The PDK used here is IHP SG13G2 with a modified .lib file: the timing, capacitance and power values were changed, while the .lef, .gds and wire RC files are unchanged. All results below are for the modified .lib, and differ from what the original PDK gives.

===== src/rtl/bus_arb_pkg.sv =====
// Shared types and helpers for the bus enable arbiter.
//  - arb_state_t : arbiter FSM states
//  - MAX_REQ     : widest requester vector supported (bounds onehot_check)
//  - TURN_CNT_W  : turnaround counter width, enough for TURN_CYCLES up to 7
//  - cnt_w()     : bits needed to hold a count of 0..max_val
//  - onehot_check(): true when at most one bit of the vector is set
package bus_arb_pkg;

   typedef enum logic [1:0] {
      IDLE  = 2'd0,
      GRANT = 2'd1,
      TURN  = 2'd2
   } arb_state_t;

   localparam int MAX_REQ    = 8;
   localparam int TURN_CNT_W = 3;

   function automatic int cnt_w(input int max_val);
      return $clog2(max_val + 1);
   endfunction

   function automatic logic onehot_check(input logic [MAX_REQ-1:0] v);
      return (v & (v - MAX_REQ'(1))) == '0;
   endfunction

endpackage


===== src/rtl/bus_enable_arbiter_rr_pick.sv =====
// rr_pick: combinational round-robin winner search.
// Finds the first set req bit at or after ptr_i, wrapping N_REQ-1 -> 0.
// Ports:
//  req_i     in  N_REQ   request vector
//  ptr_i     in  IDX_W   round-robin start position
//  winner_o  out IDX_W   index of the chosen requester (0 when none)
//  any_req_o out 1       at least one request present
module rr_pick #(
   parameter int N_REQ = 4
) (
   input  logic [N_REQ-1:0]         req_i,
   input  logic [$clog2(N_REQ)-1:0] ptr_i,
   output logic [$clog2(N_REQ)-1:0] winner_o,
   output logic                     any_req_o
);
   localparam int IDX_W = $clog2(N_REQ);

   // The request vector is duplicated and the lower copy is masked below
   // ptr; the lowest remaining set bit is the winner, and the upper copy
   // supplies the wrapped-around candidates.
   logic [2*N_REQ-1:0] mask;
   logic [2*N_REQ-1:0] dbl;

   always_comb begin
      mask = '0;
      for (int i = 0; i < 2*N_REQ; i++)
         mask[i] = (i >= int'(ptr_i));
      dbl      = {req_i, req_i} & mask;
      winner_o = '0;
      for (int i = 2*N_REQ-1; i >= 0; i--)
         if (dbl[i]) winner_o = IDX_W'(i % N_REQ);
   end

   assign any_req_o = |req_i;

endmodule


===== src/rtl/bus_enable_arbiter.sv =====
// bus_enable_arbiter: round-robin owner selection for a shared tri-state bus.
// Drives active-low buffer-group enables, at most one low at a time, with
// TURN_CYCLES all-high dead cycles after every release so two groups never
// drive the bus together. All outputs are flops.
// Optional feature macro: BUS_ARB_TIMEOUT_EN (revoke a grant after MAX_HOLD
// cycles when someone else is waiting; pulses timeout).
// Ports:
//  clk      in   1        rising-edge clock
//  rst      in   1        asynchronous active-high reset
//  req      in   N_REQ    level requests, held until finished
//  g_n      out  N_REQ    active-low buffer enables
//  grant    out  N_REQ    one-hot grant, equal to ~g_n
//  owner    out  IDX_W    current owner index, valid while busy
//  busy     out  1        in GRANT state
//  timeout  out  1        1-cycle pulse when a grant is revoked by MAX_HOLD
module bus_enable_arbiter
   import bus_arb_pkg::*;
#(
   parameter int N_REQ       = 4,
   parameter int TURN_CYCLES = 1,
   parameter int MAX_HOLD    = 8
) (
   input  logic                     clk,
   input  logic                     rst,
   input  logic [N_REQ-1:0]         req,
   output logic [N_REQ-1:0]         g_n,
   output logic [N_REQ-1:0]         grant,
   output logic [$clog2(N_REQ)-1:0] owner,
   output logic                     busy,
   output logic                     timeout
);
   localparam int IDX_W = $clog2(N_REQ);

   if (N_REQ < 2 || N_REQ > MAX_REQ) begin : g_bad_nreq
      $error("N_REQ out of range");
   end
   if (TURN_CYCLES < 1 || TURN_CYCLES > 7) begin : g_bad_turn
      $error("TURN_CYCLES out of range");
   end
   if (MAX_HOLD < 1) begin : g_bad_hold
      $error("MAX_HOLD out of range");
   end

   arb_state_t            state_q;
   logic [IDX_W-1:0]      ptr_q;
   logic [IDX_W-1:0]      owner_q;
   logic [N_REQ-1:0]      grant_q;
   logic [N_REQ-1:0]      g_n_q;
   logic [TURN_CNT_W-1:0] turn_q;
   logic                  busy_q;
   logic                  timeout_q;

   logic [IDX_W-1:0]      winner;
   logic                  any_req;
   logic [N_REQ-1:0]      grant_d;
   logic [IDX_W-1:0]      ptr_d;
   logic                  rel_d;
   logic                  tmo_d;

   rr_pick #(.N_REQ(N_REQ)) u_pick (
      .req_i     (req),
      .ptr_i     (ptr_q),
      .winner_o  (winner),
      .any_req_o (any_req)
   );

   always_comb begin
      grant_d         = '0;
      grant_d[winner] = 1'b1;
   end

   assign rel_d = ~req[owner_q];
   assign ptr_d = (owner_q == IDX_W'(N_REQ-1)) ? '0 : owner_q + 1'b1;

`ifdef BUS_ARB_TIMEOUT_EN
   localparam int HOLD_W = cnt_w(MAX_HOLD);
   logic [HOLD_W-1:0] hold_q;
   // Revocation only applies to an owner still requesting; a voluntary
   // release in the same cycle is a normal release with no pulse.
   assign tmo_d = req[owner_q] && (hold_q == HOLD_W'(MAX_HOLD)) && |(req & ~grant_q);
`else
   assign tmo_d = 1'b0;
`endif

   always_ff @(posedge clk or posedge rst) begin
      if (rst) begin
         state_q   <= IDLE;
         ptr_q     <= '0;
         owner_q   <= '0;
         grant_q   <= '0;
         g_n_q     <= '1;
         turn_q    <= '0;
         busy_q    <= 1'b0;
         timeout_q <= 1'b0;
`ifdef BUS_ARB_TIMEOUT_EN
         hold_q    <= '0;
`endif
      end else begin
         timeout_q <= 1'b0;
         case (state_q)
            IDLE: begin
               if (any_req) begin
                  state_q <= GRANT;
                  grant_q <= grant_d;
                  g_n_q   <= ~grant_d;
                  owner_q <= winner;
                  busy_q  <= 1'b1;
`ifdef BUS_ARB_TIMEOUT_EN
                  hold_q  <= HOLD_W'(1);
`endif
               end
            end
            GRANT: begin
               if (rel_d || tmo_d) begin
                  // Pointer moves past the owner on release and on revoke,
                  // so an owner that re-requests queues behind the others.
                  state_q   <= TURN;
                  grant_q   <= '0;
                  g_n_q     <= '1;
                  busy_q    <= 1'b0;
                  ptr_q     <= ptr_d;
                  turn_q    <= '0;
                  timeout_q <= tmo_d;
               end
`ifdef BUS_ARB_TIMEOUT_EN
               else if (hold_q != HOLD_W'(MAX_HOLD)) begin
                  hold_q <= hold_q + 1'b1;
               end
`endif
            end
            TURN: begin
               if (turn_q == TURN_CNT_W'(TURN_CYCLES-1)) begin
                  state_q <= IDLE;
                  turn_q  <= '0;
               end else begin
                  turn_q  <= turn_q + 1'b1;
               end
            end
            default: state_q <= IDLE;
         endcase
      end
   end

   assign g_n     = g_n_q;
   assign grant   = grant_q;
   assign owner   = owner_q;
   assign busy    = busy_q;
   assign timeout = timeout_q;

   a_onehot: assert property (@(posedge clk) disable iff (rst)
      onehot_check(MAX_REQ'(grant_q)));
   a_gn_mirror: assert property (@(posedge clk) disable iff (rst)
      g_n_q == ~grant_q);
   a_idle_high: assert property (@(posedge clk) disable iff (rst)
      (state_q != GRANT) |-> (g_n_q == '1));

endmodule


===== config.mk =====
export PLATFORM = ihp-sg13g2
export DESIGN_NAME = bus_enable_arbiter
export DESIGN_NICKNAME = d
export VERILOG_FILES = /design/src/rtl/bus_arb_pkg.sv /design/src/rtl/bus_enable_arbiter_rr_pick.sv /design/src/rtl/bus_enable_arbiter.sv
export SDC_FILE = /design/constraint.sdc
export NUM_CORES = 1
export LEC_CHECK = 0
export ABC_AREA = 1
export BUFFER_PORTS_ARGS = -buffer_cell sg13g2_buf_2
export CORE_AREA = 25 25 88 91
export DETAILED_ROUTE_END_ITERATION = 10
export DIE_AREA = 0 0 113 116
export GPL_TIMING_DRIVEN = 0
export LIB_FILES = /design/modified/sg13g2_stdcell_typ_1p20V_25C.lib
export PLACE_DENSITY = 0.74
export SLEW_MARGIN = 20
export SYNTH_ARGS = -nofsm -noshare
export SYNTH_HDL_FRONTEND = slang
export SYNTH_SLANG_ARGS = --single-unit

===== constraint.sdc =====
create_clock -name clk -period 1.7 [get_ports clk]
set_input_delay 0.34 -clock clk [delete_from_list [all_inputs] [get_ports clk]]
set_output_delay 0.34 -clock clk [all_outputs]
set_load 0.02 [all_outputs]

===== ihp-sg13g2_excerpts/config.mk =====
# From ihp-sg13g2/config.mk (excerpt)
# A value set with ?= is a default, which the design's own settings replace.
export DONT_USE_CELLS += \
sg13g2_lgcp_1 \
sg13g2_sighold \
sg13g2_slgcp_1 \
sg13g2_dfrbp_2
export CORE_MARGIN ?= 17.5
export PLACE_DENSITY ?= 0.65
export MIN_ROUTING_LAYER    ?= Metal2
export MAX_ROUTING_LAYER    ?= Metal5

===== ihp-sg13g2_excerpts/tech.lef =====
# From ihp-sg13g2/lef/sg13g2_tech.lef (excerpt)
LAYER Metal2
  TYPE ROUTING ;
  DIRECTION VERTICAL ;
  PITCH 0.48 ;
  WIDTH 0.20 ;
END Metal2
LAYER Metal3
  TYPE ROUTING ;
  DIRECTION HORIZONTAL ;
  PITCH 0.42 ;
  WIDTH 0.20 ;
END Metal3
LAYER Metal4
  TYPE ROUTING ;
  DIRECTION VERTICAL ;
  PITCH 0.48 ;
  WIDTH 0.20 ;
END Metal4
LAYER Metal5
  TYPE ROUTING ;
  DIRECTION HORIZONTAL ;
  PITCH 0.42 ;
  WIDTH 0.20 ;
END Metal5
# From ihp-sg13g2/lef/sg13g2_stdcell.lef (excerpt)
SITE CoreSite
  CLASS CORE ;
  SIZE 0.48 BY 3.78 ;
END CoreSite

===== ihp-sg13g2_excerpts/setRC.tcl =====
# From ihp-sg13g2/setRC.tcl (excerpt)
# Resistance in kohm and capacitance in pF, per um of wire. Final timing uses extracted values instead.
set_layer_rc -layer Metal2 -resistance 2.53519E-03 -capacitance 1.69121E-04
set_layer_rc -layer Metal3 -resistance 1.54329E-03 -capacitance 1.82832E-04
set_layer_rc -layer Metal4 -resistance 6.31424E-04 -capacitance 1.66454E-04
set_layer_rc -layer Metal5 -resistance 6.84051E-04 -capacitance 8.57431E-05
set_wire_rc -signal -resistance 2.07259E-03 -capacitance 1.73072E-04
set_wire_rc -clock -resistance 2.48603E-03 -capacitance 1.44812E-04

===== ihp-sg13g2_excerpts/modified/cells.lib =====
/* Modified .lib (not the original IHP SG13G2 values) */
/* An excerpt, not the whole library; the values are the modified ones that the flow read. It holds,
   for a selection of cell families, the type with the most instances after synthesis (run 1). It
   also covers part of the worst setup path after layout (run 1). Some of that path's arcs have
   their delay table, with only the index points near the path's slews and loads. Of an arc's
   conditions, only those that set its delay on the path are kept. Further tables are examples, with
   their first few index points only. Everything else is left out. */
/* /design/modified/sg13g2_stdcell_typ_1p20V_25C.lib (modified) */
library (sg13g2_stdcell_typ_1p20V_25C) {
  delay_model : table_lookup;
  capacitive_load_unit (1,pf);
  leakage_power_unit : "1pW";
  time_unit : "1ns";
  voltage_unit : "1V";
  nom_voltage : 1.2;
  power_lut_template (POWER_7x7ds1) {
    variable_1 : input_transition_time;
    variable_2 : total_output_net_capacitance;
  }
  lu_table_template (TIMING_DELAY_7x7ds1) {
    variable_1 : input_net_transition;
    variable_2 : total_output_net_capacitance;
  }
  power_lut_template (passive_POWER_7x1ds1) {
    variable_1 : input_transition_time;
  }
  cell (sg13g2_a21oi_1) {
    area : 9.072;
    cell_leakage_power : 56.0937;
    pin (Y) {
      direction : "output";
      function : "!((A1*A2)+B1)";
      timing () {
        related_pin : "A1";
        timing_sense : negative_unate;
        timing_type : combinational;
        cell_rise (TIMING_DELAY_7x7ds1) {
          index_1 ("0.0186, 0.0966, 0.174");
          index_2 ("0.001, 0.0234, 0.039");
          values ( \
            "0.0839693, 0.319878, 0.481037", \
            "0.13004, 0.37798, 0.539898", \
            "0.155259, 0.426829, 0.590807" \
          );
        }
      }
    }
    pin (A1) {
      direction : "input";
      capacitance : 0.00458116;
    }
    pin (A2) {
      direction : "input";
      capacitance : 0.00463522;
    }
    pin (B1) {
      direction : "input";
      capacitance : 0.004375;
    }
  }
  cell (sg13g2_and2_1) {
    area : 9.072;
    cell_leakage_power : 52.2918;
    pin (X) {
      direction : "output";
      function : "(A*B)";
      timing () {
        related_pin : "A";
        timing_sense : positive_unate;
        timing_type : combinational;
        cell_rise (TIMING_DELAY_7x7ds1) {
          index_1 ("0.0186, 0.0966, 0.174");
          index_2 ("0.001, 0.0234");
          values ( \
            "0.0769051, 0.156695", \
            "0.114245, 0.195164", \
            "0.138749, 0.220626" \
          );
        }
      }
    }
    pin (A) {
      direction : "input";
      capacitance : 0.00279682;
    }
    pin (B) {
      direction : "input";
      capacitance : 0.00278973;
    }
  }
  cell (sg13g2_buf_16) {
    area : 45.36;
    pin (X) {
      direction : "output";
      function : "A";
      timing () {
        related_pin : "A";
        timing_sense : positive_unate;
        timing_type : combinational;
        cell_rise (TIMING_DELAY_7x7ds1) {
          index_1 ("0.0186, 0.0966");
          index_2 ("0.001, 0.3744, 0.624");
          values ( \
            "0.101865, 0.236494, 0.316685", \
            "0.17037, 0.307172, 0.387194" \
          );
        }
      }
    }
    pin (A) {
      direction : "input";
      capacitance : 0.0221649;
    }
  }
  cell (sg13g2_buf_8) {
    area : 23.5872;
    cell_leakage_power : 415.614;
    pin (X) {
      direction : "output";
      function : "A";
      timing () {
        related_pin : "A";
        timing_sense : positive_unate;
        timing_type : combinational;
        cell_rise (TIMING_DELAY_7x7ds1) {
          index_1 ("0.0966, 0.174");
          index_2 ("0.001, 0.1872");
          values ( \
            "0.170495, 0.305205", \
            "0.215262, 0.353546" \
          );
        }
      }
    }
    pin (A) {
      direction : "input";
      capacitance : 0.0111355;
    }
  }
  cell (sg13g2_dfrbpq_1) {
    area : 48.9888;
    cell_leakage_power : 398.202;
    pin (Q) {
      direction : "output";
      function : "IQ";
    }
    pin (CLK) {
      direction : "input";
      capacitance : 0.00301895;
      internal_power () {
        rise_power (passive_POWER_7x1ds1) {
          index_1 ("0.0186, 0.0966, 0.174");
          values ( \
            "0.00762229, 0.00735574, 0.00737396" \
          );
        }
      }
    }
    pin (D) {
      direction : "input";
      capacitance : 0.00154739;
    }
    pin (RESET_B) {
      direction : "input";
      capacitance : 0.00554446;
    }
    ff (IQ,IQN) {
      clear : "RESET_B'";
      clocked_on : "CLK";
      next_state : "D";
    }
  }
  cell (sg13g2_dfrbpq_2) {
    area : 50.8032;
    pin (Q) {
      direction : "output";
      function : "IQ";
      timing () {
        related_pin : "CLK";
        timing_sense : non_unate;
        timing_type : rising_edge;
        cell_rise (TIMING_DELAY_7x7ds1) {
          index_1 ("0.0966, 0.174");
          index_2 ("0.001, 0.0468");
          values ( \
            "0.29524, 0.39857", \
            "0.33223, 0.435537" \
          );
        }
      }
    }
    pin (CLK) {
      direction : "input";
      capacitance : 0.00302918;
    }
    pin (D) {
      direction : "input";
      capacitance : 0.00155138;
    }
    pin (RESET_B) {
      direction : "input";
      capacitance : 0.00559248;
    }
    ff (IQ,IQN) {
      clear : "RESET_B'";
      clocked_on : "CLK";
      next_state : "D";
    }
  }
  cell (sg13g2_inv_1) {
    area : 5.4432;
    cell_leakage_power : 45.9923;
    pin (Y) {
      direction : "output";
      function : "!(A)";
      timing () {
        related_pin : "A";
        timing_sense : negative_unate;
        timing_type : combinational;
        cell_rise (TIMING_DELAY_7x7ds1) {
          index_1 ("0.0186, 0.0966, 0.174");
          index_2 ("0.001, 0.0234");
          values ( \
            "0.0396899, 0.163851", \
            "0.0768785, 0.245841", \
            "0.0954564, 0.310788" \
          );
        }
      }
    }
    pin (A) {
      direction : "input";
      capacitance : 0.00398576;
    }
  }
  cell (sg13g2_nand2_1) {
    area : 7.2576;
    cell_leakage_power : 59.3093;
    pin (Y) {
      direction : "output";
      function : "!(A*B)";
      timing () {
        related_pin : "A";
        timing_sense : negative_unate;
        timing_type : combinational;
        cell_rise (TIMING_DELAY_7x7ds1) {
          index_1 ("0.0966, 0.174");
          index_2 ("0.001, 0.0234, 0.039");
          values ( \
            "0.0716772, 0.212401, 0.285837", \
            "0.0888541, 0.267825, 0.350032" \
          );
        }
      }
      internal_power () {
        related_pin : "B";
        rise_power (POWER_7x7ds1) {
          index_1 ("0.0186, 0.0966");
          index_2 ("0.001, 0.0234");
          values ( \
            "0.000959075, 0.00103162", \
            "0.00088407, 0.000964685" \
          );
        }
      }
    }
    pin (A) {
      direction : "input";
      capacitance : 0.0034054;
    }
    pin (B) {
      direction : "input";
      capacitance : 0.00351418;
    }
  }
  cell (sg13g2_nand2_2) {
    area : 10.8864;
    pin (Y) {
      direction : "output";
      function : "!(A*B)";
      timing () {
        related_pin : "A";
        timing_sense : negative_unate;
        timing_type : combinational;
        cell_fall (TIMING_DELAY_7x7ds1) {
          index_1 ("0.0186, 0.0966, 0.174");
          index_2 ("0.001, 0.0468, 0.078");
          values ( \
            "0.0455248, 0.210719, 0.319775", \
            "0.0798093, 0.278611, 0.388993", \
            "0.0991534, 0.337583, 0.454736" \
          );
        }
      }
    }
    pin (A) {
      direction : "input";
      capacitance : 0.00659811;
    }
    pin (B) {
      direction : "input";
      capacitance : 0.00674149;
    }
  }
  cell (sg13g2_nor2_1) {
    area : 7.2576;
    cell_leakage_power : 33.1694;
    pin (Y) {
      direction : "output";
      function : "!(A+B)";
      timing () {
        related_pin : "A";
        timing_sense : negative_unate;
        timing_type : combinational;
        cell_rise (TIMING_DELAY_7x7ds1) {
          index_1 ("0.0186, 0.0966");
          index_2 ("0.001, 0.0234");
          values ( \
            "0.0666972, 0.274938", \
            "0.104321, 0.324424" \
          );
        }
      }
    }
    pin (A) {
      direction : "input";
      capacitance : 0.00453061;
    }
    pin (B) {
      direction : "input";
      capacitance : 0.0043494;
    }
  }
  cell (sg13g2_o21ai_1) {
    area : 9.072;
    cell_leakage_power : 77.2504;
    pin (Y) {
      direction : "output";
      function : "!((A1+A2)*B1)";
      timing () {
        related_pin : "B1";
        timing_sense : negative_unate;
        timing_type : combinational;
        when : "(!A1 * A2)";
        cell_rise (TIMING_DELAY_7x7ds1) {
          index_1 ("0.0186, 0.0966");
          index_2 ("0.001, 0.0234");
          values ( \
            "0.0351231, 0.139176", \
            "0.0669893, 0.197323" \
          );
        }
      }
      internal_power () {
        related_pin : "B1";
        rise_power (POWER_7x7ds1) {
          index_1 ("0.0186, 0.0966");
          index_2 ("0.001, 0.0234, 0.039");
          values ( \
            "0.00115651, 0.00150723, 0.00150202", \
            "0.00105178, 0.00134604, 0.00137266" \
          );
        }
      }
    }
    pin (A1) {
      direction : "input";
      capacitance : 0.00384357;
    }
    pin (A2) {
      direction : "input";
      capacitance : 0.00380828;
    }
    pin (B1) {
      direction : "input";
      capacitance : 0.00365898;
    }
  }
  cell (sg13g2_tielo) {
    area : 7.2576;
    cell_leakage_power : 41.0721;
    pin (L_LO) {
      direction : "output";
      function : "0";
    }
  }
  cell (sg13g2_xnor2_1) {
    area : 14.5152;
    cell_leakage_power : 97.3835;
    pin (Y) {
      direction : "output";
      function : "!(A^B)";
      timing () {
        related_pin : "A";
        timing_sense : non_unate;
        timing_type : combinational;
        cell_rise (TIMING_DELAY_7x7ds1) {
          index_1 ("0.0186, 0.0966");
          index_2 ("0.001, 0.0234, 0.039");
          values ( \
            "0.0674512, 0.231155, 0.34267", \
            "0.101603, 0.271043, 0.38301" \
          );
        }
      }
    }
    pin (A) {
      direction : "input";
      capacitance : 0.00697102;
    }
    pin (B) {
      direction : "input";
      capacitance : 0.0063095;
    }
  }
}

(results with the modified .lib)
---- Word level (Yosys, flattened, before mapping) ----
Index checks and enable logic that the tools add are counted.
Widths: inputs -> output; s select.
storage, ports and cells
  bits in registers ....................... 18
  input bits .............................. 6
  output and inout bits ................... 12
cells by class
  add/subtract/negate cells ............... 2
  $lt $le $gt $ge ......................... 6
  eq/ne operators ......................... 6
  muxes and demuxes ....................... 29
  bitwise logic cells ..................... 3
  reductions and logical operators ........ 11
operators by type and width
  cell                 number
  $mux 2               12
  $mux 4               4
  $pmux 4 s2           2
  $and 8x8->8          1
  $lt 2x3->1 const B   2
  $mux 3               2
  $ne 2x2->1 const B   3
  $pmux 2 s3           1
  $pmux 3 s2           1
  $reduce_and 2->1     3
  $reduce_and 3->1     2
  $eq 2x2->1 const B   2
  $ge 1x2->1 const A   2
  $mux 1               4
  $not 4->4            1
  $reduce_bool 2->1    2
  $reduce_or 4->1      1
  $add 3x1->3 const B  1
  $logic_not 3->1      1
  $add 2x1->2 const B  1
  $bmux 1 s2           1
  $demux 1 s2          1
  $eq 2x1->1 const B   1
  $ge 2x1->1 const B   1
  other kinds (5)      5

---- Logic depth before layout (Yosys ltp) ----
Gate-level depths: netlist (run 1).
  depth in word-level cells ............... 17
  depth in mapped cells ................... 8

---- Hierarchy ----
Synthesis (run 1) repeated with hierarchy kept, for this count alone.
second synthesis, totals
  cells, all modules ...................... 111
  area total of the unflattened synthesis .. 1660.2 sq um
modules (own cells, without submodules)
  module              times used  cells each  area an instance (sq um)  seq. area each (sq um)
  bus_enable_arbiter  1           93          1506.0                    881.8
  rr_pick             1           18          154.2                     0.0

---- Worst setup path after synthesis (run 1) ----
No wires, ideal clock.
  kind .................................... register -> register
  start ................................... register owner_q[0], in the netlist owner[0]
  end ..................................... register grant_q[3], in the netlist grant[3]
  library setup time ...................... 0.190 ns
  arrival ................................. 1.545 ns
  path slack .............................. -0.036 ns
  stages on the path, launching flop included .. 9
  buffers on the path ..................... 2
  clock period less this slack ............ 1.736 ns
  cell sequence ........................... dfrbpq_1 nand2_1 o21ai_1 nand2b_2 nand3_1 buf_8 buf_8 nand3_1 nand2_1
between the ends
  word-level cells in the longest chain between the ends .. 4
ends and longest elaborated chain
  item                          line                       text
  from (decl)                   bus_enable_arbiter.sv:46   logic [IDX_W-1:0] owner_q;
  from (signal assigned)        bus_enable_arbiter.sv:106  owner_q <= winner;
  $bmux 1 s2                    bus_enable_arbiter.sv:72   assign rel_d = ~req[owner_q];
  $mux 1 (implied by the code)  bus_enable_arbiter.sv:72
  $ne 2x2->1 (no line)          -
  $reduce_and 3->1 (no line)    -
  to (signal assigned)          bus_enable_arbiter.sv:104  grant_q <= grant_d;
  to (decl)                     bus_enable_arbiter.sv:47   logic [N_REQ-1:0] grant_q;
No other way between the ends. The select of a mux whose other input is x is not followed.
A chain may end at the register's enable or synchronous reset.

---- Worst setup path after layout (run 1) ----
  start ................................... register owner_q[0], in the netlist owner[0]
  end ..................................... register g_n_q[2], in the netlist g_n[2]
between the ends
  word-level cells in the longest chain between the ends .. 4
ends and longest elaborated chain
  item                          line                       text
  $bmux 1 s2                    bus_enable_arbiter.sv:72
  $mux 1 (implied by the code)  bus_enable_arbiter.sv:72
  $ne 2x2->1 (no line)          -
  $reduce_and 3->1 (no line)    -
  to (signal assigned)          bus_enable_arbiter.sv:105  g_n_q <= ~grant_d;
  to (decl)                     bus_enable_arbiter.sv:48   logic [N_REQ-1:0] g_n_q;
No other way between the ends. The select of a mux whose other input is x is not followed.

---- Cells and area after synthesis (run 1), for the excerpt's cell types ----
cells by type
  cell type                     number  total area (sq um)
  nand2_1                       24      174.2
  dfrbpq_1                      18      881.8
  inv_1                         17      92.5
  o21ai_1                       13      117.9
  nor2_1                        7       50.8
  nand2_2                       3       32.7
  and2_1                        3       27.2
  buf_8                         2       47.2
  xnor2_1                       2       29.0
  a21oi_1                       1       9.1
  tielo                         1       7.3
  types not in the excerpt (8)  24      217.7
  total                         115     1687.4

---- Slew, load and delay along the final worst setup path (run 1) ----
Loads are pin plus wire capacitance. Wire resistance can move a delay away from a plain table lookup.
start of the path
  kind .................................... register -> register
  clock arrival at the launching flip-flop .. 0.3953 ns
arcs
  cell type  arc       transitions   wire delay to the input (ns)  slew at the input (ns)  fanout  load capacitance (pF)  cell delay (ns)
  dfrbpq_2   CLK -> Q  rise -> rise  0.0000                        0.1130                  5       0.0298                 0.3677
  nand2_2    A -> Y    rise -> fall  0.0006                        0.1029                  1       0.0046                 0.0974
  o21ai_1    B1 -> Y   fall -> rise  0.0000                        0.0677                  1       0.0077                 0.0911
  nand2_2    A -> Y    rise -> fall  0.0001                        0.1499                  2       0.0071                 0.1231
  nand3_1    C -> Y    fall -> rise  0.0000                        0.0887                  1       0.0122                 0.1591
  buf_8      A -> X    rise -> rise  0.0001                        0.1262                  2       0.0296                 0.2084
  buf_16     A -> X    rise -> rise  0.0004                        0.0588                  3       0.0357                 0.1497
  buf_16     A -> X    rise -> rise  0.0003                        0.0443                  8       0.0419                 0.1392
  nand3_1    B -> Y    rise -> fall  0.0004                        0.0456                  1       0.0053                 0.1458
  nand2_1    A -> Y    fall -> rise  0.0001                        0.1214                  1       0.0037                 0.0956
at the end point
  arrival ................................. 1.9744 ns
  required time ........................... 1.9038 ns
  path slack .............................. -0.0706 ns

(results with the modified .lib)
==> results of run 1 <==
sequential cells by signal, summed over array words and instances (netlist names):
name,flops
turn_q,3
ptr_q,2
state_q,2
g_n,4
grant,4
busy,1
owner,2
stage by stage:
stage | power [mW] | hold WS, ns | worst slack (ns) | util [%] | TNS (ns)
after floorplan | 1.023 | 0.4474 | 0.09018 | - | 0
after global placement | 1.175 | 0.4678 | -0.1974 | 45.75 | -1.604
after detailed placement | 1.218 | 0.4870 | -0.5944 | 46.47 | -9.024
after CTS | 1.475 | 0.5018 | -0.1005 | 50.50 | -0.4831
after global routing | 1.599 | 0.4683 | -0.2613 | 51.04 | -2.983
final | 1.475 | 0.5142 | -0.07055 | 51.04 | -0.3466
layer usage:
metal	share of wire (%)	vias to the layer above	track usage [%]	wire length [um]
Metal1	-	429	-	-
Metal3	40	23	5.319	1210
Metal5	0	-	0	0
Metal4	2.8	0	0	87
Metal2	58	344	9.388	1757
cell type report:
type	count	area [sq um]	share of cell area, %
tie cells	1	7.258	0.3546
flip-flops and latches	18	887.2	43.35
clock buffers	7	63.50	3.103
repair buffers	23	244.9	11.97
multi-input cells	72	638.7	31.21
inverters	20	119.8	5.851
plain buffers	4	85.28	4.167
path summary, 6_finish.rpt:
path	end	slack (ns)	depth (start not counted)
worst max-delay path	g_n[2]$_DFFE_PP1P_	-0.07	9
worst min-delay path	turn_q[2]$_DFFE_PP0P_	0.51	2
worst max register to register	g_n[2]$_DFFE_PP1P_	-0.07	9
worst min register to register	busy$_DFFE_PP0P_	0.52	2
max in group asynchronous	ptr_q[0]$_DFFE_PP0P_	0.19	4
min in group clk	busy$_DFFE_PP0P_	0.52	2
synthesized netlist by cell type (2+ instances only):
| master | count | area [sq um] |
|---|---|---|
| inv_2 | 3 | 21.77 |
| buf_8 | 2 | 47.17 |
| dfrbpq_1 | 18 | 881.8 |
| o21ai_1 | 13 | 117.9 |
| nand3_1 | 15 | 136.1 |
| and2_1 | 3 | 27.22 |
| nand2_2 | 3 | 32.66 |
| xnor2_1 | 2 | 29.03 |
| inv_1 | 17 | 92.53 |
| nand2_1 | 24 | 174.2 |
| nor2_1 | 7 | 50.80 |
critical path, stage by stage (launching register included):
cell and delay (ns):
dfrbpq_2 0.37, nand2_2 0.10, o21ai_1 0.09, nand2_2 0.12, nand3_1 0.16, buf_8 0.21
buf_16 0.15, buf_16 0.14, nand3_1 0.15, nand2_1 0.10
cell families (layout without fill, tap and decap cells):
| group | after synthesis | count (layout) | share of synthesized area (%) |
|---|---|---|---|
| XOR/XNOR | 2 | 2 | 1.720 |
| other | 1 | 1 | 0.4301 |
| flip-flops | 18 | 18 | 52.26 |
| AO/OA/AOI/OAI | 14 | 14 | 7.527 |
| AND/OR/NAND/NOR | 56 | 56 | 27.53 |
| buffers and inverters | 24 | 54 | 10.54 |
power breakdown:
part | switching [mW] | internal (mW)
Sequential | 0.0938 | 0.565
Combinational | 0.406 | 0.242
Clock | 0.0990 | 0.0685
repair_timing:
| action | CTS | global route |
|---|---|---|
| endpoints found under the setup margin | 15 | 17 |
| pin swaps | 3 | 3 |
| hold buffers | 0 | 0 |
| setup buffers | 2 | 1 |
| gates resized for setup | 14 | 5 |
==> flow_summary_export.csv, run 1 <==
group,metric,value,unit
sta,period_share,104.2,%
critical_path,cp-end-kind,"flop",
critical_path,critPathLaunch,"owner[0]$_DFFE_PP0P_",
critical_path,cp.required,1.90,ns
flow_run,cap_violations,0,
run_status,status,"complete, but fails checks",
yosys,synthFlopType,"dfrbpq_1",
route,avgRoutedWirePerCell,21.07,um
grt,grt_first_pass_wirelength,5061,um
finish,area_growth,21.29,%
cts,h-tree-depth,2,
finish,fillCellCount,246,
floorplanning,rows,17,
route,drc,0,
cts,cts_tree,"done",
sta,fmax,564.8,MHz
cts,clock_latency,0.40,ns
placement,dpl_cell_area,0.001863,sq mm
worst_hold_path,hold_class,"input port to async pin",
sta,setup_ws,-0.07055,ns
critical_path,path_class,"flop to flop",
cts,clock-sinks,18,
yosys,synth_area,0.001687,sq mm
route,ant_nets,0,
grt,antenna_found_initial,0,
placement,port_buffers,16,
critical_path,reg2reg_from,"owner[0]$_DFFE_PP0P_",
finish,layout_common_cells,"26 x buf_2, 19 x nand2_1, 15 x nand3_1, 15 x dfrbpq_1, 14 x inv_1",
run_status,violations,"negative setup slack",
floorplanning,ios,18,
cts,cts_root_buf,"buf_2",
placement,dp_hpwl,2474,um
floorplanning,n_tap_cell,0,
floorplanning,die_w,113,um
cts,max-clock-path-buffers,2,
sta,final_hold_viol_count,0,
finish,diodes,0,
finish,design_area,0.002047,sq mm
finish,instances_no_fill,145,
critical_path,worst_setup_path_start_kind,"flop",
sta,fin_skew,0.009432,ns
sta,worstMarginPinSlew,0.4120,ns
sta,finalSetupViolCount,10,
yosys,synth_fp_nets,121,
floorplanning,core,0.004010,sq mm
placement,globalplace.congestion,0.4796,
grt,grt_util_all_layers,3.577,%
critical_path,cp.arrival,1.97,ns
yosys,synthCells,115,
route,drt_pass1_iterations,4,
power_and_ir_drop,power.density,720.8,mW/mm^2
sta,slew_headroom,83.57,%
power_and_ir_drop,irDropWorstVdd,5.872,mV
power_and_ir_drop,cellLeakagePower,93.32,nW
cts,clkSlewWorstSetupHoldPaths,0.11,ns
finish,nets,151,
finish,layout_commonest_cell,"buf_2",
sta,drv_fanout,0,
cts,cts_made_buffers,5,
critical_path,crit_fanout,8,
route,via_per_inst,5.490,
yosys,yosysSeqAreaShare,52.26,%
route,wl,3055,um
finish,drive_above_1_share,33.79,%
floorplanning,start_util,42.08,%
grt,overflow,0,
floorplanning,die_area,0.01311,sq mm
yosys,avgSynthCellArea,14.67,sq um
yosys,yosys_warnings,1,
placement,dp.cells,135,
route,drt_iter0_markers,59,
sta,grt_setup_unrepaired,"true",
grt,grt_pass1_vias,818,
yosys,synth_seq_cells,18,
route,vias,796,
sta,fin_crit,1.771,ns
yosys,post_synth_num_cell_types,19,
floorplanning,die_y,116,um
grt,grt_start_max_net_pins,9,
sta,final_max_slew_viol_count,0,
Power figures use the tool's default switching activity.
==> run 2, diff against run 1 <==
--- a/config.mk
+++ b/config.mk
@@ -5,14 +5,14 @@
 export SDC_FILE = /design/constraint.sdc
 export NUM_CORES = 1
 export LEC_CHECK = 0
-export ABC_AREA = 1
+export ABC_AREA = 0
 export BUFFER_PORTS_ARGS = -buffer_cell sg13g2_buf_2
 export CORE_AREA = 25 25 88 91
 export DETAILED_ROUTE_END_ITERATION = 10
 export DIE_AREA = 0 0 113 116
 export GPL_TIMING_DRIVEN = 0
 export LIB_FILES = /design/modified/sg13g2_stdcell_typ_1p20V_25C.lib
-export PLACE_DENSITY = 0.74
+export PLACE_DENSITY = 0.76
 export SLEW_MARGIN = 20
 export SYNTH_ARGS = -nofsm -noshare
 export SYNTH_HDL_FRONTEND = slang
(results with the modified .lib)
==> flow_summary_export.csv, run 2 <==
group,metric,value,unit
run_status,status,"complete, but fails checks",
run_status,violations,"negative setup slack",
sta,period_share,101.0,%
yosys,synth_seq_cells,18,
floorplanning,n_tap_cell,0,
sta,final_max_slew_viol_count,0,
sta,finalSetupViolCount,2,
critical_path,crit_chain,"mux2_2 > or4_1 > buf_8 > buf_16 > nand4_1 > o21ai_1",
finish,diodes,0,
cts,hold_buffers,0,
placement,dp_hpwl,2746,um
yosys,synthFlopType,"dfrbpq_1",
yosys,synthCells,104,
route,drt_pass1_iterations,4,
yosys,yosysTopAreaCellShare,49.85,%
grt,grt_first_pass_wirelength,5904,um
critical_path,cp.required,1.92,ns
power_and_ir_drop,internal_power,0.9083,mW
critical_path,cp.arrival,1.93,ns
sta,fin_setup_tns,-0.01761,ns
sta,slew_headroom,82.16,%
sta,fmax,582.4,MHz
yosys,yosysSeqAreaShare,49.85,%
route,wl_metal3,1416,um
sta,fin_crit,1.717,ns
power_and_ir_drop,p_sw,0.6069,mW
placement,port_buffers,16,
power_and_ir_drop,cellLeakagePower,88.20,nW
worst_hold_path,hold_class,"input port to async pin",
critical_path,cp-end-kind,"flop",
placement,dpl_cell_area,0.001958,sq mm
grt,overflow,0,
cts,clkSlewWorstSetupHoldPaths,0.11,ns
power_and_ir_drop,combPwrFrac,46.7,%
route,wl_metal2,2057,um
floorplanning,die_y,116,um
route,ant_nets,0,
finish,utilization,55.52,%
critical_path,cp_num_buf_inv,2,
finish,layout_common_cells,"24 x buf_2, 17 x o21ai_1, 14 x buf_1, 14 x dfrbpq_1, 12 x nand4_1",
critical_path,critPathSlowestCell,"dfrbpq_2",
grt,grt_start_max_net_pins,9,
finish,design_area,0.002226,sq mm
power_and_ir_drop,irDropWorstVdd,5.648,mV
critical_path,cp_top_family,"simple AND/OR/NAND/NOR gates",
floorplanning,core,0.004010,sq mm
finish,area_growth,25.85,%
finish,layout_commonest_cell,"buf_2",
sta,worstMarginPinSlew,0.4473,ns
critical_path,crit_cells,6,
cts,cts_tree,"done",
power_and_ir_drop,power.share.clock,11.1,%
cts,h-tree-depth,2,
floorplanning,die_w,113,um
route,metal4_length,245,um
yosys,synth_area_leader_cell,"dfrbpq_1",
sta,setup_ws,-0.01713,ns
finish,fillCellCount,220,
power_and_ir_drop,power.density,680.6,mW/mm^2
yosys,yosys_warnings,1,
grt,grt_util_all_layers,4.125,%
sta,final_hold_viol_count,0,
route,wl,3719,um
floorplanning,ios,18,
route,drc,0,
floorplanning,die_area,0.01311,sq mm
route,via_per_inst,6.396,
power_and_ir_drop,p_sw_share,40.05,%
cts,max-clock-path-buffers,2,
sta,grt_setup_unrepaired,"true",
critical_path,slowest_delay,0.35,ns
yosys,synth_fp_nets,110,
yosys,yosys-top-cells-area,"dfrbpq_1 50%, o21ai_1 8.7%, nand4_1 7.4%, mux2_1 3.1%, nand2_1 2.9%",
floorplanning,rows,17,
critical_path,r2r_cells,6,
yosys,synth_area,0.001769,sq mm
route,drt_iter0_markers,145,
cts,cts_made_buffers,5,
critical_path,worst_setup_path_start_kind,"flop",
route,avgRoutedWirePerCell,25.83,um
placement,globalplace.congestion,0.4689,
yosys,post_synth_num_cell_types,28,
yosys,synth_most_common_cell,"dfrbpq_1",
critical_path,crit_fanout,8,
finish,drive_above_1_share,30.56,%
yosys,synth_common_cells,"18 x dfrbpq_1, 17 x o21ai_1, 12 x nand4_1",
grt,grt_pass1_vias,901,
route,vias,921,
cts,clock-sinks,18,
sta,drv_fanout,0,
grt,antenna_found_initial,0,
finish,nets,150,
flow_run,cap_violations,0,
critical_path,path_class,"flop to flop",
cts,cts_root_buf,"buf_2",
yosys,avgSynthCellArea,17.01,sq um
floorplanning,start_util,44.12,%
sta,fin_skew,0.005658,ns
cts,clock_latency,0.39,ns
power_and_ir_drop,p_seq_share,42.2,%
==> run 2: cell types whose count changed after synthesis, sizes merged, moves of 3 or more <==
cell	change
nand2	-20
nand4	+12
inv	-10
nand3	-10
nor2	-7
mux2	+4
o21ai	+4
nand2b	+3
or4	+3
==> run 2: cells by family (layout without fill, tap and decap cells) <==
logic type	after synthesis	in the layout	share of synthesized area, %
DFF	18	18	49.85
and+or+nand+nor	43	43	24.10
AOI/OAI and AO/OA	22	22	11.79
buffers and inverters	15	55	8.821
other	1	1	0.4103
muxes	4	4	4.205
xor gates and xnor gates	1	1	0.8205
==> run 2: per-stage QoR <==
step | hold slack, ns | power, mW | std cells | setup slack [ns]
3_5_place_dp | 0.4506 | 1.200 | 126 | -0.7260
5_1_grt | 0.4913 | 1.629 | 144 | -0.1185
2_1_floorplan | 0.4290 | 0.9969 | 104 | 0.05723
4_1_cts | 0.4818 | 1.537 | 141 | -0.1321
3_3_place_gp | 0.4499 | 1.158 | 120 | -0.1676
6_report | 0.5111 | 1.515 | 144 | -0.01713
==> run 2: area by class of cell <==
type	count	area, sq um	share of cell area [%]
inverter	10	72.58	3.260
clock buffer	7	63.50	2.852
buffer	3	54.43	2.445
tie	1	7.258	0.3260
multi-input combinational	70	738.5	33.17
timing repair buffer	35	401.0	18.01
sequential	18	889.1	39.93
==> run 2: worst paths after layout <==
path | slack (ns) | endpoint | from
min | 0.51 | turn_q[0]$_DFFE_PP0P_ | rst
max in group asynchronous | 0.15 | g_n[1]$_DFFE_PP1P_ | rst
max reg2reg | -0.02 | g_n[2]$_DFFE_PP1P_ | owner[0]$_DFFE_PP0P_
min reg2reg | 0.51 | grant[3]$_DFFE_PP0P_ | grant[3]$_DFFE_PP0P_
max | -0.02 | g_n[2]$_DFFE_PP1P_ | owner[0]$_DFFE_PP0P_
min in group clk | 0.51 | grant[3]$_DFFE_PP0P_ | grant[3]$_DFFE_PP0P_
==> run 2: metal layers <==
metal / vias to the layer above / GRT usage, % / part of all wire, %
Metal5: - / 0 / 0
Metal4: 0 / 0.3165 / 6.6
Metal3: 41 / 5.543 / 38
Metal2: 417 / 11.25 / 55
Metal1: 463 / - / -
==> run 2: power by group through the flow <==
stage                     Sequential [mW]  Clock (mW)  Combinational [mW]
after detailed placement            0.659           0               0.541
after floorplan                     0.675           0               0.322
after CTS                           0.642       0.174               0.721
after global routing                0.653       0.193               0.783
final                               0.639       0.168               0.708
after global placement              0.654           0               0.504
==> run 2: what timing repair did <==
item,CTS,global route
setup buffers,10,6
pin swaps,12,11
endpoints found under the setup margin,24,16
resized for setup,23,5
==> run 3, diff against run 2 <==
--- a/config.mk
+++ b/config.mk
@@ -12,8 +12,9 @@
 export DIE_AREA = 0 0 113 116
 export GPL_TIMING_DRIVEN = 0
 export LIB_FILES = /design/modified/sg13g2_stdcell_typ_1p20V_25C.lib
-export PLACE_DENSITY = 0.76
+export PLACE_DENSITY = 0.74
 export SLEW_MARGIN = 20
 export SYNTH_ARGS = -nofsm -noshare
 export SYNTH_HDL_FRONTEND = slang
+export SYNTH_HIERARCHICAL = 1
 export SYNTH_SLANG_ARGS = --single-unit
(results with the modified .lib)
==> flow_summary_export.csv, run 3 <==
group,metric,value,unit
grt,grt_first_pass_wirelength,4752,um
grt,grt_start_max_net_pins,9,
yosys,avgSynthCellArea,17.94,sq um
finish,design_area,0.002034,sq mm
finish,fillCellCount,226,
route,vias,731,
route,via_per_inst,5.711,
cts,clock_latency,0.42,ns
cts,cts_root_buf,"buf_2",
sta,period_share,106.8,%
cts,cts_tree,"done",
yosys,yosysSeqAreaShare,54.00,%
sta,slew_headroom,82.96,%
cts,clock-sinks,18,
route,wl_metal3,1132,um
floorplanning,ios,18,
critical_path,r2r_cells,6,
placement,dp_hpwl,2187,um
route,avgRoutedWirePerCell,23.88,um
power_and_ir_drop,power.density,685.1,mW/mm^2
yosys,synth_seq_cells,18,
sta,final_hold_viol_count,0,
route,wl_metal2,1901,um
floorplanning,core,0.004010,sq mm
critical_path,reg2reg_slack,-0.11,ns
placement,dp_slack,-0.8440,ns
yosys,yosys_warnings,4,
floorplanning,n_tap_cell,0,
flow_run,cap_violations,0,
worst_hold_path,hold_class,"input port to async pin",
placement,port_buffers,16,
sta,drv_fanout,0,
sta,fmax,551.0,MHz
finish,regArea,890.9,sq um
critical_path,reg2reg_from,"ptr_q[0]$_DFFE_PP0P_",
route,drc,0,
finish,drive_above_1_share,39.84,%
yosys,synth_most_common_cell,"dfrbpq_1",
route,ant_nets,0,
sta,grt_setup_unrepaired,"true",
grt,grt_pass1_vias,737,
finish,layout_common_cells,"26 x buf_2, 13 x dfrbpq_1, 10 x a21o_1, 10 x buf_1, 8 x inv_1",
critical_path,crit_fanout,5,
placement,dpl_cell_area,0.001802,sq mm
floorplanning,die_w,113,um
route,drt_iter0_markers,43,
yosys,synth_fp_nets,97,
critical_path,cp.arrival,2.06,ns
critical_path,path_class,"flop to flop",
power_and_ir_drop,cellLeakagePower,94.36,nW
power_and_ir_drop,irDropWorstVdd,3.838,mV
yosys,synth_area,0.001633,sq mm
grt,overflow,0,
finish,layout_commonest_cell,"buf_2",
yosys,synthCells,91,
sta,setup_ws,-0.1148,ns
yosys,synthFlopType,"dfrbpq_1",
floorplanning,start_util,40.72,%
yosys,synth_area_leader_cell,"dfrbpq_1",
sta,finalSetupViolCount,11,
cts,clkSlewWorstSetupHoldPaths,0.12,ns
floorplanning,die_area,0.01311,sq mm
cts,max-clock-path-buffers,2,
route,metal4_length,22,um
critical_path,rr_endpoint,"g_n[2]$_DFFE_PP1P_",
critical_path,cp-end-kind,"flop",
critical_path,cp.required,1.94,ns
yosys,yosys-top-cells-area,"dfrbpq_1 54%, a21o_1 7.8%, inv_1 3.3%, o21ai_1 3.3%, nor3_2 3.0%",
finish,area_growth,24.56,%
grt,grt_util_all_layers,3.358,%
sta,fin_crit,1.815,ns
placement,globalplace.congestion,0.4932,
sta,final_max_slew_viol_count,0,
sta,fin_skew,0.01298,ns
finish,nets,133,
finish,multi_input_area,700.4,sq um
yosys,post_synth_num_cell_types,27,
sta,worstMarginPinSlew,0.4273,ns
route,drt_pass1_iterations,4,
yosys,yosysTopAreaCellShare,54.00,%
run_status,violations,"negative setup slack",
floorplanning,die_y,116,um
floorplanning,rows,17,
finish,diodes,0,
grt,antenna_found_initial,0,
cts,cts_made_buffers,5,
route,wl,3056,um
yosys,synth_common_cells,"18 x dfrbpq_1, 10 x a21o_1, 10 x inv_1",
critical_path,worst_setup_path_start_kind,"flop",
cts,h-tree-depth,2,
power_and_ir_drop,total_power,1.393,mW
run_status,status,"complete, but fails checks",
==> run 3: cell count changes after synthesis, sizes merged, moves of 3 or more <==
| cell | before | now |
|---|---|---|
| nor2 | 1 | 4 |
| buf | 5 | 2 |
| nand4 | 12 | 0 |
| nand3 | 5 | 1 |
| nor3 | 2 | 7 |
| o21ai | 17 | 6 |
| a21o | 2 | 10 |
==> run 3: how the worst max path moves through the flow <==
stage / slack, ns / depth (start not counted) / end / from
2_1_floorplan: -0.1 / 5 / g_n[0]$_DFFE_PP1P_ / req[2]
3_3_place_gp: -0.47 / 6 / grant[2]$_DFFE_PP0P_ / req[2]
3_5_place_dp: -0.84 / 7 / grant[0]$_DFFE_PP0P_ / req[1]
4_1_cts: -0.09 / 6 / grant[1]$_DFFE_PP0P_ / ptr_q[0]$_DFFE_PP0P_
5_1_grt: -0.23 / 6 / g_n[2]$_DFFE_PP1P_ / ptr_q[0]$_DFFE_PP0P_
6_report: -0.11 / 6 / g_n[2]$_DFFE_PP1P_ / ptr_q[0]$_DFFE_PP0P_
==> run 3: cell type report <==
cell class / instances / area share (%)
plain buffers: 2 / 1.070
tie cells: 1 / 0.3568
flip-flops and latches: 18 / 43.80
multi-input cells: 59 / 34.43
repair buffers: 29 / 13.65
inverters: 11 / 3.211
clock buffers: 8 / 3.479
==> run 3: per-layer routing <==
| metal | vias up | share of wire (%) | global-route usage, % |
|---|---|---|---|
| Metal5 | - | 0 | 0 |
| Metal4 | 0 | 0.72 | 0 |
| Metal3 | 8 | 37 | 4.703 |
| Metal2 | 335 | 62 | 9.177 |
| Metal1 | 388 | - | - |
==> run 3: per-stage QoR <==
step	setup TNS (ns)	utilization, %	cells	hold slack (ns)
after floorplan	-0.5582	-	91	0.4856
after global placement	-4.075	44.39	107	0.4934
after detailed placement	-10.96	44.93	110	0.5023
after CTS	-0.6470	49.32	124	0.4587
after global routing	-2.179	50.72	128	0.4521
final	-0.6983	50.72	128	0.4574
==> run 3: cells by family after synthesis <==
| family | after synthesis | synth area share [%] |
|---|---|---|
| AOI/OAI and AO/OA | 21 | 14.22 |
| xor gates and xnor gates | 3 | 2.667 |
| buffers and inverters | 13 | 5.111 |
| DFF | 18 | 54.00 |
| muxes | 4 | 4.667 |
| other | 1 | 0.4444 |
| and+or+nand+nor | 31 | 18.89 |
==> run 3: what timing repair did <==
| item | CTS | global route |
|---|---|---|
| setup buffers | 6 | 4 |
| cloned | 0 | 0 |
| resized for setup | 12 | 6 |
| endpoints found under the setup margin | 13 | 22 |
| hold buffers | 0 | 0 |
| pin swaps | 6 | 3 |
==> run 3: power breakdown <==
part	switching, mW	internal (mW)
Combinational	0.363	0.236
Clock	0.106	0.0741
Sequential	0.0816	0.533
==> run 3: critical path, cell delays in order, from the launching register on <==
cell,delay [ns]
dfrbpq_2,0.34
nand2b_2,0.25
a21oi_2,0.17
a221oi_1,0.11
buf_2,0.31
nor3_2,0.24
a21o_1,0.21
